[src/rtl/rv_ctrl_pkg.sv]
// Shared RV32I control encodings used by the decode stage and the execute-stage ALU.
// Holds opcodes, ALUOp / ALUControl / ResultSrc / ImmSrc codes and the ID/EX record layout.
package rv_ctrl_pkg;

  localparam logic [6:0] OP_LOAD   = 7'b0000011;
  localparam logic [6:0] OP_STORE  = 7'b0100011;
  localparam logic [6:0] OP_RTYPE  = 7'b0110011;
  localparam logic [6:0] OP_IALU   = 7'b0010011;
  localparam logic [6:0] OP_BRANCH = 7'b1100011;
  localparam logic [6:0] OP_JAL    = 7'b1101111;

  typedef enum logic [1:0] {
    ALUOP_ADD   = 2'b00,
    ALUOP_SUB   = 2'b01,
    ALUOP_FUNCT = 2'b10
  } aluop_e;

  // Code 4 is deliberately unused so the ALU can treat it as reserved.
  localparam logic [2:0] ALU_ADD = 3'd0;
  localparam logic [2:0] ALU_SUB = 3'd1;
  localparam logic [2:0] ALU_AND = 3'd2;
  localparam logic [2:0] ALU_OR  = 3'd3;
  localparam logic [2:0] ALU_SLT = 3'd5;

  localparam logic [1:0] RES_ALU = 2'b00;
  localparam logic [1:0] RES_MEM = 2'b01;
  localparam logic [1:0] RES_PC4 = 2'b10;

  localparam logic [1:0] IMM_I = 2'b00;
  localparam logic [1:0] IMM_S = 2'b01;
  localparam logic [1:0] IMM_B = 2'b10;
  localparam logic [1:0] IMM_J = 2'b11;

  typedef struct packed {
    logic       regWrite;
    logic [1:0] resultSrc;
    logic       memWrite;
    logic       branch;
    logic       jump;
    logic       aluSrc;
    logic [1:0] immSrc;
    logic [2:0] aluControl;
  } ctrl_t;

  typedef struct packed {
    ctrl_t      ctrl;
    logic [4:0] rs1;
    logic [4:0] rs2;
    logic [4:0] rd;
    logic       valid;
    logic       illegal;
  } idex_t;

  localparam ctrl_t CTRL_BUBBLE = '0;
  localparam idex_t IDEX_BUBBLE = '0;

endpackage

[src/rtl/alu_decoder.sv]
// Combinational ALU decoder: maps ALUOp plus instruction fields to the 3-bit ALUControl code.
// Flags funct3 values the ALU does not implement.
module alu_decoder
  import rv_ctrl_pkg::*;
(
  input  aluop_e     i_aluOp,
  input  logic [2:0] i_funct3,
  input  logic       i_op5,
  input  logic       i_f7b5,
  output logic [2:0] o_aluControl,
  output logic       o_illegal
);

  // Only R-type (op5=1) can request SUB through funct7; addi with bit 30 set stays ADD.
  always_comb begin
    o_aluControl = ALU_ADD;
    o_illegal    = 1'b0;
    case (i_aluOp)
      ALUOP_ADD: o_aluControl = ALU_ADD;
      ALUOP_SUB: o_aluControl = ALU_SUB;
      ALUOP_FUNCT: begin
        case (i_funct3)
          3'b000:  o_aluControl = (i_op5 && i_f7b5) ? ALU_SUB : ALU_ADD;
          3'b010:  o_aluControl = ALU_SLT;
          3'b110:  o_aluControl = ALU_OR;
          3'b111:  o_aluControl = ALU_AND;
          default: o_illegal    = 1'b1;
        endcase
      end
      default: o_illegal = 1'b1;
    endcase
  end

endmodule

[src/rtl/id_ex_ctrl_stage.sv]
// ID stage control decode and ID/EX pipeline register for the RV32I subset.
// Priority at each edge: reset > flush > stall > load.
module id_ex_ctrl_stage
  import rv_ctrl_pkg::*;
#(
  parameter bit ILLEGAL_TRAP = 1'b1
) (
  input  logic        clk,
  input  logic        rst_n,
  input  logic [31:0] InstrD,
  input  logic        ValidD,
  input  logic        StallE,
  input  logic        FlushE,
  output logic        RegWriteE,
  output logic [1:0]  ResultSrcE,
  output logic        MemWriteE,
  output logic        BranchE,
  output logic        JumpE,
  output logic        ALUSrcE,
  output logic [1:0]  ImmSrcE,
  output logic [2:0]  ALUControlE,
  output logic [4:0]  Rs1E,
  output logic [4:0]  Rs2E,
  output logic [4:0]  RdE,
  output logic        ValidE,
  output logic        IllegalE
);

  ctrl_t      w_mainCtrl;
  aluop_e     w_aluOp;
  logic       w_opIllegal;
  logic [2:0] w_aluControl;
  logic       w_aluIllegal;
  logic       w_illegal;
  idex_t      w_next;
  idex_t      r_idex;
  logic       w_unusedBits;

  assign w_unusedBits = ^{InstrD[31], InstrD[29:25]};

  always_comb begin
    w_mainCtrl  = CTRL_BUBBLE;
    w_aluOp     = ALUOP_ADD;
    w_opIllegal = 1'b0;
    case (InstrD[6:0])
      OP_LOAD: begin
        w_mainCtrl.regWrite  = 1'b1;
        w_mainCtrl.immSrc    = IMM_I;
        w_mainCtrl.aluSrc    = 1'b1;
        w_mainCtrl.resultSrc = RES_MEM;
      end
      OP_STORE: begin
        w_mainCtrl.memWrite = 1'b1;
        w_mainCtrl.immSrc   = IMM_S;
        w_mainCtrl.aluSrc   = 1'b1;
      end
      OP_RTYPE: begin
        w_mainCtrl.regWrite  = 1'b1;
        w_mainCtrl.resultSrc = RES_ALU;
        w_aluOp              = ALUOP_FUNCT;
      end
      OP_IALU: begin
        w_mainCtrl.regWrite = 1'b1;
        w_mainCtrl.immSrc   = IMM_I;
        w_mainCtrl.aluSrc   = 1'b1;
        w_aluOp             = ALUOP_FUNCT;
      end
      OP_BRANCH: begin
        w_mainCtrl.branch = 1'b1;
        w_mainCtrl.immSrc = IMM_B;
        w_aluOp           = ALUOP_SUB;
        w_opIllegal       = (InstrD[14:12] != 3'b000);
      end
      OP_JAL: begin
        w_mainCtrl.regWrite  = 1'b1;
        w_mainCtrl.immSrc    = IMM_J;
        w_mainCtrl.resultSrc = RES_PC4;
        w_mainCtrl.jump      = 1'b1;
      end
      default: w_opIllegal = 1'b1;
    endcase
  end

  alu_decoder u_aluDecoder (
    .i_aluOp      (w_aluOp),
    .i_funct3     (InstrD[14:12]),
    .i_op5        (InstrD[5]),
    .i_f7b5       (InstrD[30]),
    .o_aluControl (w_aluControl),
    .o_illegal    (w_aluIllegal)
  );

  assign w_illegal = w_opIllegal | w_aluIllegal;

  // A trapped illegal keeps its register fields so the handler can report them.
  always_comb begin
    w_next = IDEX_BUBBLE;
    if (ValidD) begin
      if (w_illegal) begin
        if (ILLEGAL_TRAP) begin
          w_next.rs1     = InstrD[19:15];
          w_next.rs2     = InstrD[24:20];
          w_next.rd      = InstrD[11:7];
          w_next.valid   = 1'b1;
          w_next.illegal = 1'b1;
        end
      end else begin
        w_next.ctrl            = w_mainCtrl;
        w_next.ctrl.aluControl = w_aluControl;
        w_next.rs1             = InstrD[19:15];
        w_next.rs2             = InstrD[24:20];
        w_next.rd              = InstrD[11:7];
        w_next.valid           = 1'b1;
      end
    end
  end

  always_ff @(posedge clk or negedge rst_n) begin
    if (!rst_n) begin
      r_idex <= IDEX_BUBBLE;
    end else if (FlushE) begin
      r_idex <= IDEX_BUBBLE;
    end else if (!StallE) begin
      r_idex <= w_next;
    end
  end

  assign RegWriteE   = r_idex.ctrl.regWrite;
  assign ResultSrcE  = r_idex.ctrl.resultSrc;
  assign MemWriteE   = r_idex.ctrl.memWrite;
  assign BranchE     = r_idex.ctrl.branch;
  assign JumpE       = r_idex.ctrl.jump;
  assign ALUSrcE     = r_idex.ctrl.aluSrc;
  assign ImmSrcE     = r_idex.ctrl.immSrc;
  assign ALUControlE = r_idex.ctrl.aluControl;
  assign Rs1E        = r_idex.rs1;
  assign Rs2E        = r_idex.rs2;
  assign RdE         = r_idex.rd;
  assign ValidE      = r_idex.valid;
  assign IllegalE    = r_idex.illegal;

endmodule

[config.mk]
export PLATFORM = asap7
export DESIGN_NAME = id_ex_ctrl_stage
export DESIGN_NICKNAME = d
export VERILOG_FILES = /design/src/rtl/rv_ctrl_pkg.sv /design/src/rtl/alu_decoder.sv /design/src/rtl/id_ex_ctrl_stage.sv
export SDC_FILE = /design/constraint.sdc
export NUM_CORES = 1
export LEC_CHECK = 0
export ABC_CLOCK_PERIOD_IN_PS = 277
export BUFFER_PORTS_ARGS = -buffer_cell BUFx2_ASAP7_75t_R
export CAP_MARGIN = 40
export CORE_ASPECT_RATIO = 0.8
export CORE_MARGIN = 0.5
export CORE_UTILIZATION = 51
export CORNER = WC
export CTS_BUF_LIST = BUFx8_ASAP7_75t_R
export DETAILED_ROUTE_END_ITERATION = 8
export GPL_ROUTABILITY_DRIVEN = 0
export GPL_TIMING_DRIVEN = 1
export PLACE_DENSITY = 0.86
export SYNTH_ARGS = -nofsm -noshare
export SYNTH_HDL_FRONTEND = slang
export SYNTH_SLANG_ARGS = --single-unit
[constraint.sdc]
# times in ps, capacitances in fF
create_clock -name clk -period 277 [get_ports clk]
set_input_delay 13.85 -clock clk [delete_from_list [all_inputs] [get_ports clk]]
set_output_delay 13.85 -clock clk [all_outputs]
set_load 2 [all_outputs]
* Word level (Yosys, flattened, before mapping)
Index checks and enable logic that the tools add are counted.
Storage, ports and cells: logic and storage cells 55, flip-flop bits (word level) 29, input port bits 37, output and inout bits 29
Operators by class: eq/ne operators 12, muxes and demuxes 19, reduce and logical (&&, ||, !) cells 10, bitwise gates (word level) 1
Operators by type and width (count):
- $mux 29 | 3
- $eq 7x6->1 const B | 2
- $eq 7x7->1 const B | 2
- $mux 12 | 1
- $pmux 3 s4 | 1
- $mux 1 | 8
- $pmux 2 s2 | 2
- $reduce_or 4->1 | 2
- $eq 7x2->1 const B | 1
- $eq 7x5->1 const B | 1
- $eq 3x3->1 const B | 2
- $pmux 2 s3 | 1
- $pmux 3 s2 | 1
- $reduce_or 5->1 | 1
- $pmux 1 s2 | 2
- $reduce_or 2->1 | 2
- $eq 3x2->1 const B | 1
- $logic_not 3->1 | 1
- $reduce_bool 3->1 | 1
- $reduce_or 3->1 | 1
- $eq 2x1->1 const B | 1
- $eq 2x2->1 const B | 1
- $logic_not 2->1 | 1
- $ne 2x1->1 const B | 1
- other kinds (2) | 2

* Logic depth before layout (Yosys ltp)
Gate-level depths: netlist of run 1.
depth after elaboration 11, gate-level depth with buffers 6, depth with buffers taken out 5

* Cells and area by module
Synthesis of run 1 repeated with hierarchy kept, for this count alone.
Unflattened totals: cells, all modules 157, area, all modules 21.593 sq um
By module, submodules not included:
- id_ex_ctrl_stage | cells each 145, seq. area each 10.614 sq um, instances 1, area each 20.485 sq um
- alu_decoder | cells each 12, seq. area each 0.000 sq um, instances 1, area each 1.108 sq um

* Worst setup path before layout of run 1
Ideal clock, no wire load.
kind input port to flip-flop, from in InstrD[0], to reg r_idex (netlist bit ALUSrcE), path slack 10.5 ps, stages 6, data required time 244.0 ps, path buffers 1, arrival time 233.5 ps, library setup time 33.0 ps, cell sequence AND4x1 AND4x2 AOI21x1 NOR2x1 AO32x1 BUFx3
Between the ends: word-level cells in the longest chain between the ends 11, elaborated cells between the ends (all ways) 22, those cells by class 8 x eq/ne; 8 x mux; 1 x bitwise; 5 x reduce/logical
Ends and longest elaborated chain:
- start, declared | line id_ex_ctrl_stage.sv:10 | input logic [31:0] InstrD,
- $eq 7x5->1 / $eq 7x6->1 (equally long branches) | line id_ex_ctrl_stage.sv:45 | case (InstrD[6:0])
- $reduce_or 2->1 (no source line)
- $pmux 2 s2 | line id_ex_ctrl_stage.sv:45
- $eq 2x1->1 / $logic_not 2->1 (equally long branches) | line alu_decoder.sv:18 | case (i_aluOp)
- $reduce_or 2->1 (no source line)
- $pmux 1 s2 | line alu_decoder.sv:18
- $or 1x1->1 | line id_ex_ctrl_stage.sv:93 | assign w_illegal = w_opIllegal | w_aluIllegal;
- $mux 12 * | line id_ex_ctrl_stage.sv:99 | if (w_illegal) begin
- $mux 29 * | line id_ex_ctrl_stage.sv:98 | if (ValidD) begin
- $mux 29 * | line id_ex_ctrl_stage.sv:123 | end else if (!StallE) begin
- $mux 29 * | line id_ex_ctrl_stage.sv:121 | end else if (FlushE) begin
- end signal, assigned | line id_ex_ctrl_stage.sv:124 | r_idex <= w_next;
- end, declared | line id_ex_ctrl_stage.sv:36 | idex_t r_idex;
Mark *: on every way between the ends. The rest lies on a longest branch, timed or not. The select of a mux whose other input is x is not followed. A chain may end at the register's enable or synchronous reset.

* Worst setup path in the final report of run 1
from reg r_idex (netlist bit JumpE), to out JumpE
RTL lines:
- end, declared | line id_ex_ctrl_stage.sv:18 | output logic JumpE,
No word-level cell between the ends.

==> impl_metrics.ini, run 1 <==
[routing]
num_vias = 1641
wl_m3_um = 193
drt_iter0_drc = 31
via_per_inst = 5.88
final_antenna_net_count = 0
wl_um = 394
wl_m2_um = 135
m4_length_um = 51
drc = 0
routedWlPerCell_um = 1.41
dr.pass1.iters = 2

[power_and_ir_drop]
seq_power_share = 0.394
vdd_drop_max_uv = 2920
power.switching_uw = 45.5
powerDensity_nw_per_um2 = 5330
p_int_uw = 102
switching_share = 0.309
clkPwrFrac = 0.395
power.leakage_uw = 0.278
total_power_uw = 147
power_frac_comb = 0.212

[worst_setup_path]
crit_start = JumpE
ff2ff_path_depth = 3
crit_path_start_kind = flip-flop
cp_data_arrival_time_ps = 221
timing.critical_path.buf_inv = 2
slowest_delay_ps = 89
end_kind = output pin
cp_cell_sequence = INVx1 > BUFx2
worst_path_max_delay_cell = DFFASRHQNx1
critPathMaxFanout = 3
path_depth = 2
r2r_start = ImmSrcE[0]
cp.required_ps = 263
critPathTopFamily = flip-flops
critPathKind = flip-flop to output pin

[clock_tree]
root_buffer = BUFx8
cts_setup_buffers = 0
cts_tree = done
clock_latency_ps = 65
cts_max_path_buffers = 2
path_clk_slew_ps = 27
numCtsBuffers = 3
cts.sinks = 28
h-tree-depth = 1

[die]
fp.dieW_um = 8.18
start_util = 0.520
dieArea_um2 = 55.1
fp.dieH_um = 6.74
ios = 66
core_region_area_um2 = 40.4
rows = 21

[cells_and_area]
utilization = 0.685
fillerInstances = 244
ff_latch_area_um2 = 10.6
final_common_cell = BUFx2
diodes = 0
instances_no_fill = 279
area_delta_synth_final_pct = 31.7
final_nets = 275
final_cell_mix = BUFx2 (84), INVx1 (34), DFFASRHQNx1 (28), TIEHIx1 (28), AO32x1 (25)
multi_input_area_um2 = 6.34
drive_above_1_share = 0.418

[sta]
worstMarginPinSlew_ps = 183
hold_viol_final = 3
drv_slew = 0
period_minus_slack_ps = 235
rsz0062_at_grt = false
relSlewSlack = 0.427
setup_violations = 0
finalCritPeriodShare = 0.848
fmaxAchievable_mhz = 4260
whs_ps = -2.36
worst_slack_ps = 42.2
fin_skew_ps = 0

[logic_synthesis]
synth.avg_cell_area_um2 = 0.136
synthesis.area_um2 = 21.0
synth_top_area_share = 0.505
synth_area_leaders = DFFASRHQNx1 (51%), AO32x1 (14%), BUFx2 (9.4%), INVx1 (7.1%), AO21x1 (2.5%)
synth_ff_type = DFFASRHQNx1
ys_seq_area_frac = 0.505
synth_area_leader_cell = DFFASRHQNx1
ys_types = 25
yosysWarnings = 1
syn_inst = 154
async_reset_ff_frac = 1.00
ys_ff_latch = 28

[global_routing]
grt_pass1_vias = 1582
grt_max_degree = 29
grt_use_total = 0.0937
grt_overflow = 0
grt_pass1_wl_um = 652

[hold_path]
hp-class = input port to asynchronous set/reset pin

[placement]
port_buffers = 59
place_inst = 258
dp_slack_ps = -4.37
hpwl_um = 299

[run_status]
status = finished, violations left
failed_checks = negative hold slack

[run]
maxCapViolCount = 0
worst paths after layout:
path,slack [ps],end
max in group asynchronous,236,Rs2E[2]
min in group clk,0.6,MemWriteE
max,42,JumpE
min reg2reg,101,ImmSrcE[1]
min,-2,BranchE
max reg2reg,73,ImmSrcE[0]
final cells by class:
cell class | count | area share
clock inverters | 1 | 0.00263
multi-input cells | 58 | 0.229
tie cells | 28 | 0.0443
inverters | 35 | 0.0558
flip-flops and latches | 28 | 0.384
well taps | 42 | 0.0443
repair buffers | 84 | 0.221
clock buffers | 3 | 0.0190
layer usage:
layer  GRT usage  part of all wire  up-vias
M7             0                 0        -
M4        0.0288              0.13       30
M6             0                 0        0
M1             -                 -      635
M5        0.0262             0.036        0
M3         0.199              0.49      144
M2         0.207              0.34      832
cell usage after synthesis (2+ instances only):
| library cell | number |
|---|---|
| BUFx2 | 27 |
| AND2x2 | 4 |
| AO21x1 | 6 |
| INVx1 | 34 |
| AOI21x1 | 2 |
| BUFx3 | 4 |
| DFFASRHQNx1 | 28 |
| AO32x1 | 25 |
| NOR2x1 | 4 |
| AND3x1 | 3 |
| AND4x1 | 2 |
| NOR3x1 | 2 |
power groups by stage:
stage / Combinational, uW / Sequential, uW / Clock [uW]
CTS: 30.8 / 58.1 / 58.7
floorplan: 17.4 / 59.4 / 0
global route: 33.0 / 58.1 / 61.0
global placement: 27.6 / 59.5 / 0
finish: 31.2 / 58.0 / 58.2
detailed placement: 27.8 / 59.5 / 0
repair_timing:
item / 4_1_cts / 5_1_grt
hold endpoints to repair: 43 / 1
hold buffers: 16 / 1
gates resized for setup: 0 / 0
cells by family (layout without fill, tap and decap cells):
| kind of cell | after synthesis | after routing | synth area share |
|---|---|---|---|
| AOI/OAI and AO/OA | 37 | 37 | 0.202 |
| buffers and inverters | 67 | 123 | 0.191 |
| DFF | 28 | 28 | 0.505 |
| other | 1 | 28 | 0.00208 |
| and+or+nand+nor | 21 | 21 | 0.0999 |
state kept, by name, indices dropped and copies added, names as in the netlist:
| signal | count |
|---|---|
| JumpE | 1 |
| ImmSrcE | 2 |
| IllegalE | 1 |
| BranchE | 1 |
| ALUControlE | 3 |
| Rs1E | 5 |
| Rs2E | 5 |
| ValidE | 1 |
| RegWriteE | 1 |
| ResultSrcE | 1 |
| RdE | 5 |
| ALUSrcE | 1 |
| MemWriteE | 1 |
through the flow:
| stage | instance area (um^2) | TNS, ps |
|---|---|---|
| after floorplan | 22.2 | 0 |
| after global placement | 25.8 | -5.19 |
| after detailed placement | 25.8 | -13.8 |
| after CTS | 27.6 | 0 |
| after global routing | 27.7 | 0 |
| final | 27.7 | 0 |
worst register-to-register path: cells and delay by family, from the launching register on:
kind	cells	stage delay [ps]
flops	1	89
compound gates	2	65
buf+inv	1	26
(Power assumes the default switching activity.)
==> run 2, diff against run 1 <==
--- a/config.mk
+++ b/config.mk
@@ -5,18 +5,18 @@
 export SDC_FILE = /design/constraint.sdc
 export NUM_CORES = 1
 export LEC_CHECK = 0
-export ABC_CLOCK_PERIOD_IN_PS = 277
+export ABC_CLOCK_PERIOD_IN_PS = 200
 export BUFFER_PORTS_ARGS = -buffer_cell BUFx2_ASAP7_75t_R
 export CAP_MARGIN = 40
 export CORE_ASPECT_RATIO = 0.8
 export CORE_MARGIN = 0.5
-export CORE_UTILIZATION = 51
+export CORE_UTILIZATION = 46
 export CORNER = WC
 export CTS_BUF_LIST = BUFx8_ASAP7_75t_R
 export DETAILED_ROUTE_END_ITERATION = 8
 export GPL_ROUTABILITY_DRIVEN = 0
 export GPL_TIMING_DRIVEN = 1
-export PLACE_DENSITY = 0.86
+export PLACE_DENSITY = 0.82
 export SYNTH_ARGS = -nofsm -noshare
 export SYNTH_HDL_FRONTEND = slang
 export SYNTH_SLANG_ARGS = --single-unit
==> constraint.sdc (replaced) <==
# times in ps, capacitances in fF
create_clock -name clk -period 200 [get_ports clk]
set_input_delay 10 -clock clk [delete_from_list [all_inputs] [get_ports clk]]
set_output_delay 10 -clock clk [all_outputs]
set_load 2 [all_outputs]
==> impl_metrics.ini, run 2 (synthesis results as in run 1) <==
[routing]
drt_iter0_drc = 71
wl_um = 463
routedWlPerCell_um = 1.46
drc = 0
wl_m3_um = 241
num_vias = 1836
m4_length_um = 49
final_antenna_net_count = 0
via_per_inst = 5.77
wl_m2_um = 158
dr.pass1.iters = 4

[global_routing]
grt_pass1_wl_um = 757
grt_pass1_vias = 1801
grt_overflow = 0
grt_use_total = 0.0957
grt_max_degree = 29

[power_and_ir_drop]
powerDensity_nw_per_um2 = 6950
vdd_drop_max_uv = 4050
switching_share = 0.288
seq_power_share = 0.352
p_int_uw = 163
power.switching_uw = 66.3
power_frac_comb = 0.255
power.leakage_uw = 0.452
total_power_uw = 230
clkPwrFrac = 0.393

[sta]
worst_slack_ps = -40.4
finalCritPeriodShare = 1.20
fin_skew_ps = 0
worstMarginPinSlew_ps = 186
rsz0062_at_grt = true
fmaxAchievable_mhz = 4160
hold_viol_final = 5
drv_slew = 0
relSlewSlack = 0.419
period_minus_slack_ps = 240
whs_ps = -1.80
tns_ps = -597
setup_violations = 36

[worst_setup_path]
crit_path_start_kind = flip-flop
timing.critical_path.buf_inv = 3
cp.required_ps = 190
critPathTopFamily = flip-flops
end_kind = output pin
slowest_delay_ps = 87
critPathKind = flip-flop to output pin
cp_data_arrival_time_ps = 230
cp_cell_sequence = INVx1 > BUFx3 > BUFx6f
worst_path_max_delay_cell = DFFASRHQNx1
critPathMaxFanout = 2

[die]
fp.dieH_um = 7.04
rows = 22
core_region_area_um2 = 44.6
dieArea_um2 = 60.3
ios = 66
fp.dieW_um = 8.56
start_util = 0.471

[clock_tree]
cts_tree = done
root_buffer = BUFx8
path_clk_slew_ps = 27
clock_latency_ps = 65
h-tree-depth = 1
cts.sinks = 28
cts_max_path_buffers = 2
numCtsBuffers = 3

[cells_and_area]
diodes = 0
postLayoutCellArea_um2 = 33.1
final_nets = 312
multi_input_area_um2 = 6.75
ff_latch_area_um2 = 10.6
area_delta_synth_final_pct = 57.5
final_common_cell = BUFx2
drive_above_1_share = 0.580
fillerInstances = 223
instances_no_fill = 318
final_cell_mix = BUFx2 (78), DFFASRHQNx1 (28), TIEHIx1 (28)

[run_status]
failed_checks = negative hold slack, negative setup slack
status = finished, violations left

[hold_path]
hp-class = input port to asynchronous set/reset pin

[placement]
post_dp_cell_area_um2 = 27.6
place_inst = 271
port_buffers = 59
hpwl_um = 315

[run]
maxCapViolCount = 0
[run 2: cell types whose count changed in the layout (fill, tap and decap cells not counted), moves of 2 or more]
cell    before  now
AND3x4       0    2
BUFx2       84   78
BUFx3        0   22
BUFx6f       0   21
INVx1       34   14
INVx2        1   21
[run 2: area by class of cell]
class,count,area share
repair buffers,121,0.323
multi-input cells,58,0.204
tie cells,28,0.0370
well taps,44,0.0388
inverters,35,0.0555
clock buffers,4,0.0212
flip-flops and latches,28,0.321
[run 2: final timing paths]
| kind | from | to | slack (ps) | depth (start not counted) |
|---|---|---|---|---|
| min | rst_n | IllegalE | -2 | 2 |
| max reg2reg | ImmSrcE[0] | ImmSrcE[0] | -27 | 4 |
| min in group clk | InstrD[12] | ALUControlE[2] | 3 | 3 |
| max in group asynchronous | rst_n | ALUControlE[1] | 160 | 2 |
| min reg2reg | ALUControlE[0] | ALUControlE[0] | 102 | 2 |
| max | ImmSrcE[0] | ImmSrcE[0] | -40 | 3 |
[run 2: metal layers]
| metal | global-route usage | part of all wire |
|---|---|---|
| M2 | 0.205 | 0.34 |
| M3 | 0.209 | 0.52 |
| M4 | 0.0339 | 0.11 |
| M5 | 0.0161 | 0.030 |
| M6 | 0 | 0 |
| M7 | 0 | 0 |
[run 2: power groups by stage]
stage               registers [uW]  clock network (uW)  logic, uW
global route                  81.1                95.1       61.1
CTS                           81.0                91.3       56.2
finish                        81.0                90.4       58.6
global placement              82.9                   0       43.4
detailed placement            83.0                   0       44.0
floorplan                     82.9                   0       26.1
[run 2: per-stage QoR]
| stage | utilization | worst slack (ps) |
|---|---|---|
| after CTS | 0.729 | -39.1 |
| after detailed placement | 0.618 | -74.2 |
| final | 0.742 | -40.4 |
| after floorplan | - | -54.9 |
| after global routing | 0.742 | -47.4 |
| after global placement | 0.618 | -72.7 |
[run 2: repair_timing]
item                                    in CTS  in global routing
pin swaps                                    3                  5
setup buffers                                8                  3
hold buffers                                31                  1
endpoints found under the hold margin       44                  1
gates resized for setup                     49                  8
endpoints found under the setup margin      31                 38
==> run 3, diff against run 2 <==
--- a/config.mk
+++ b/config.mk
@@ -19,4 +19,6 @@
 export PLACE_DENSITY = 0.82
 export SYNTH_ARGS = -nofsm -noshare
 export SYNTH_HDL_FRONTEND = slang
+export SYNTH_HIERARCHICAL = 1
+export SYNTH_MINIMUM_KEEP_SIZE = 0
 export SYNTH_SLANG_ARGS = --single-unit
==> impl_metrics.ini, run 3 <==
[global_routing]
grt_use_total = 0.106
grt_pass1_vias = 1973
grt_overflow = 0
grt_max_degree = 28
grt_pass1_wl_um = 841

[logic_synthesis]
ys_types = 25
syn_inst = 157
yosys-top-cells-count = INVx1 (35), DFFASRHQNx1 (28), BUFx2 (26)
ys_ff_latch = 28
synth.avg_cell_area_um2 = 0.138
synth_most_common_cell = INVx1
synth_area_leaders = DFFASRHQNx1 (49%), AO32x1 (11%), BUFx2 (8.8%), INVx1 (7.1%), OAI22x1 (3.4%)
async_reset_ff_frac = 1.00
synth_ff_type = DFFASRHQNx1
yosysWarnings = 33
synth_top_area_share = 0.492
ys_seq_area_frac = 0.492
synthesis.area_um2 = 21.6
synth_area_leader_cell = DFFASRHQNx1

[routing]
dr.pass1.iters = 2
drt_iter0_drc = 28
routedWlPerCell_um = 1.45
num_vias = 2011
via_per_inst = 5.75
wl_um = 507
drc = 0
final_antenna_net_count = 0

[placement]
dp_slack_ps = -186
hpwl_um = 336
place_inst = 289
port_buffers = 59

[die]
fp.dieW_um = 8.66
ios = 66
rows = 22
fp.dieH_um = 7.13
dieArea_um2 = 61.7
core_region_area_um2 = 45.2
start_util = 0.477

[run_status]
failed_checks = negative setup slack
status = finished, violations left

[worst_setup_path]
worst_path_max_delay_cell = OR4x1
cp_data_arrival_time_ps = 349
cp.required_ps = 259
end_kind = flip-flop
cp_cell_sequence = BUFx12f > BUFx6f > OR4x1 > NOR2x1 > INVx2 > AOI21x1 > OR4x1 > AO31x2 > BUFx6f > AOI21x1 > AO21x1
critPathKind = input port to flip-flop
critPathMaxFanout = 5
crit_path_start_kind = input port
critPathTopFamily = simple AND/OR/NAND/NOR gates
slowest_delay_ps = 64
timing.critical_path.buf_inv = 4

[sta]
rsz0062_at_grt = true
fin_skew_ps = 0
tns_ps = -1520
worst_slack_ps = -89.2
drv_slew = 0
setup_violations = 44
hold_viol_final = 0
whs_ps = 2.02
finalCritPeriodShare = 1.45
period_minus_slack_ps = 289
fmaxAchievable_mhz = 3460
relSlewSlack = 0.418
worstMarginPinSlew_ps = 186

[cells_and_area]
area_delta_synth_final_pct = 65.8
final_cell_mix = BUFx2 (100), DFFASRHQNx1 (28), TIEHIx1 (28)
final_common_cell = BUFx2
drive_above_1_share = 0.601
diodes = 0
final_nets = 344
instances_no_fill = 350

[power_and_ir_drop]
powerDensity_nw_per_um2 = 6570
vdd_drop_max_uv = 4150
power.leakage_uw = 0.489

[run]
maxCapViolCount = 0

[clock_tree]
path_clk_slew_ps = 26
cts_max_path_buffers = 2
cts.sinks = 28
clock_latency_ps = 65
numCtsBuffers = 3
root_buffer = BUFx8
h-tree-depth = 1
cts_tree = done

[hold_path]
hp-class = input port to flip-flop
-- run 3: cell count changes after synthesis, moves of 3 or more --
| cell | previous run | this run |
|---|---|---|
| AO32x1 | 25 | 21 |
| OAI22x1 | 0 | 5 |
| AO21x1 | 6 | 3 |
| NAND2x1 | 1 | 4 |
| BUFx3 | 4 | 1 |
-- run 3: per-stage QoR --
step / power [uW] / cell area, um^2 / utilization
floorplan: 109 / 23.7 / -
global placement: 126 / 28.9 / 0.640
detailed placement: 127 / 28.9 / 0.640
CTS: 234 / 35.0 / 0.774
global route: 242 / 35.8 / 0.792
finish: 235 / 35.8 / 0.792
-- run 3: repair_timing --
action,4_1_cts,5_1_grt
hold endpoints to repair,43,0
endpoints found under the setup margin,41,44
pin swaps,13,1
gates resized for setup,65,8
setup buffers,16,8
hold buffers,33,0
-- run 3: path summary, 6_finish.rpt --
check	start	to	slack [ps]	cells past startpoint
min in group asynchronous	rst_n	ResultSrcE[0]	17	3
setup / recovery	InstrD[2]	ImmSrcE[0]	-89	11
setup reg to reg	ALUSrcE	ALUSrcE	-13	3
hold reg to reg	RegWriteE	RegWriteE	104	2
max in group asynchronous	rst_n	ALUSrcE	83	4
hold / removal	InstrD[4]	ResultSrcE[0]	2	4
-- run 3: cell families (layout without fill, tap and decap cells) --
logic type,after synthesis,after routing,synth area share
buffers and inverters,65,187,0.175
other,1,28,0.00203
DFF,28,28,0.492
and+or+nand+nor,26,26,0.126
AOI/OAI and AO/OA,37,37,0.206
-- run 3: per-layer routing --
| layer | share of wire | GRT usage | routed length [um] | vias to the layer above |
|---|---|---|---|---|
| M3 | 0.52 | 0.232 | 265 | 120 |
| M7 | 0 | 0 | 0 | - |
| M6 | 0 | 0 | 0 | 0 |
| M5 | 0.039 | 0.0261 | 20 | 0 |
| M1 | - | - | - | 784 |
| M4 | 0.097 | 0.0428 | 49 | 30 |
| M2 | 0.34 | 0.212 | 172 | 1077 |
-- run 3: power by group --
group / switching (uW) / internal (uW) / leakage, uW / total (uW)
registers: 1.51 / 79.5 / 0.0524 / 81.1
clock network: 38.0 / 53.2 / 0.0132 / 91.2
logic: 28.7 / 33.9 / 0.423 / 63.0
total: 68.1 / 167 / 0.489 / 235
-- run 3: cell type report --
class	count	area, um^2
clock buffer	4	0.700
fill	213	9.42
inverter	37	1.92
multi-input combinational	63	7.46
sequential	28	10.6
tap	44	1.28
tie	28	1.22
timing repair buffer	146	12.6
-- run 3: worst register-to-register path, stage delays in order, from the launching register on --
cell and delay (ps):
DFFASRHQNx1 95, BUFx2 39, BUFx2 29, OAI22x1 18
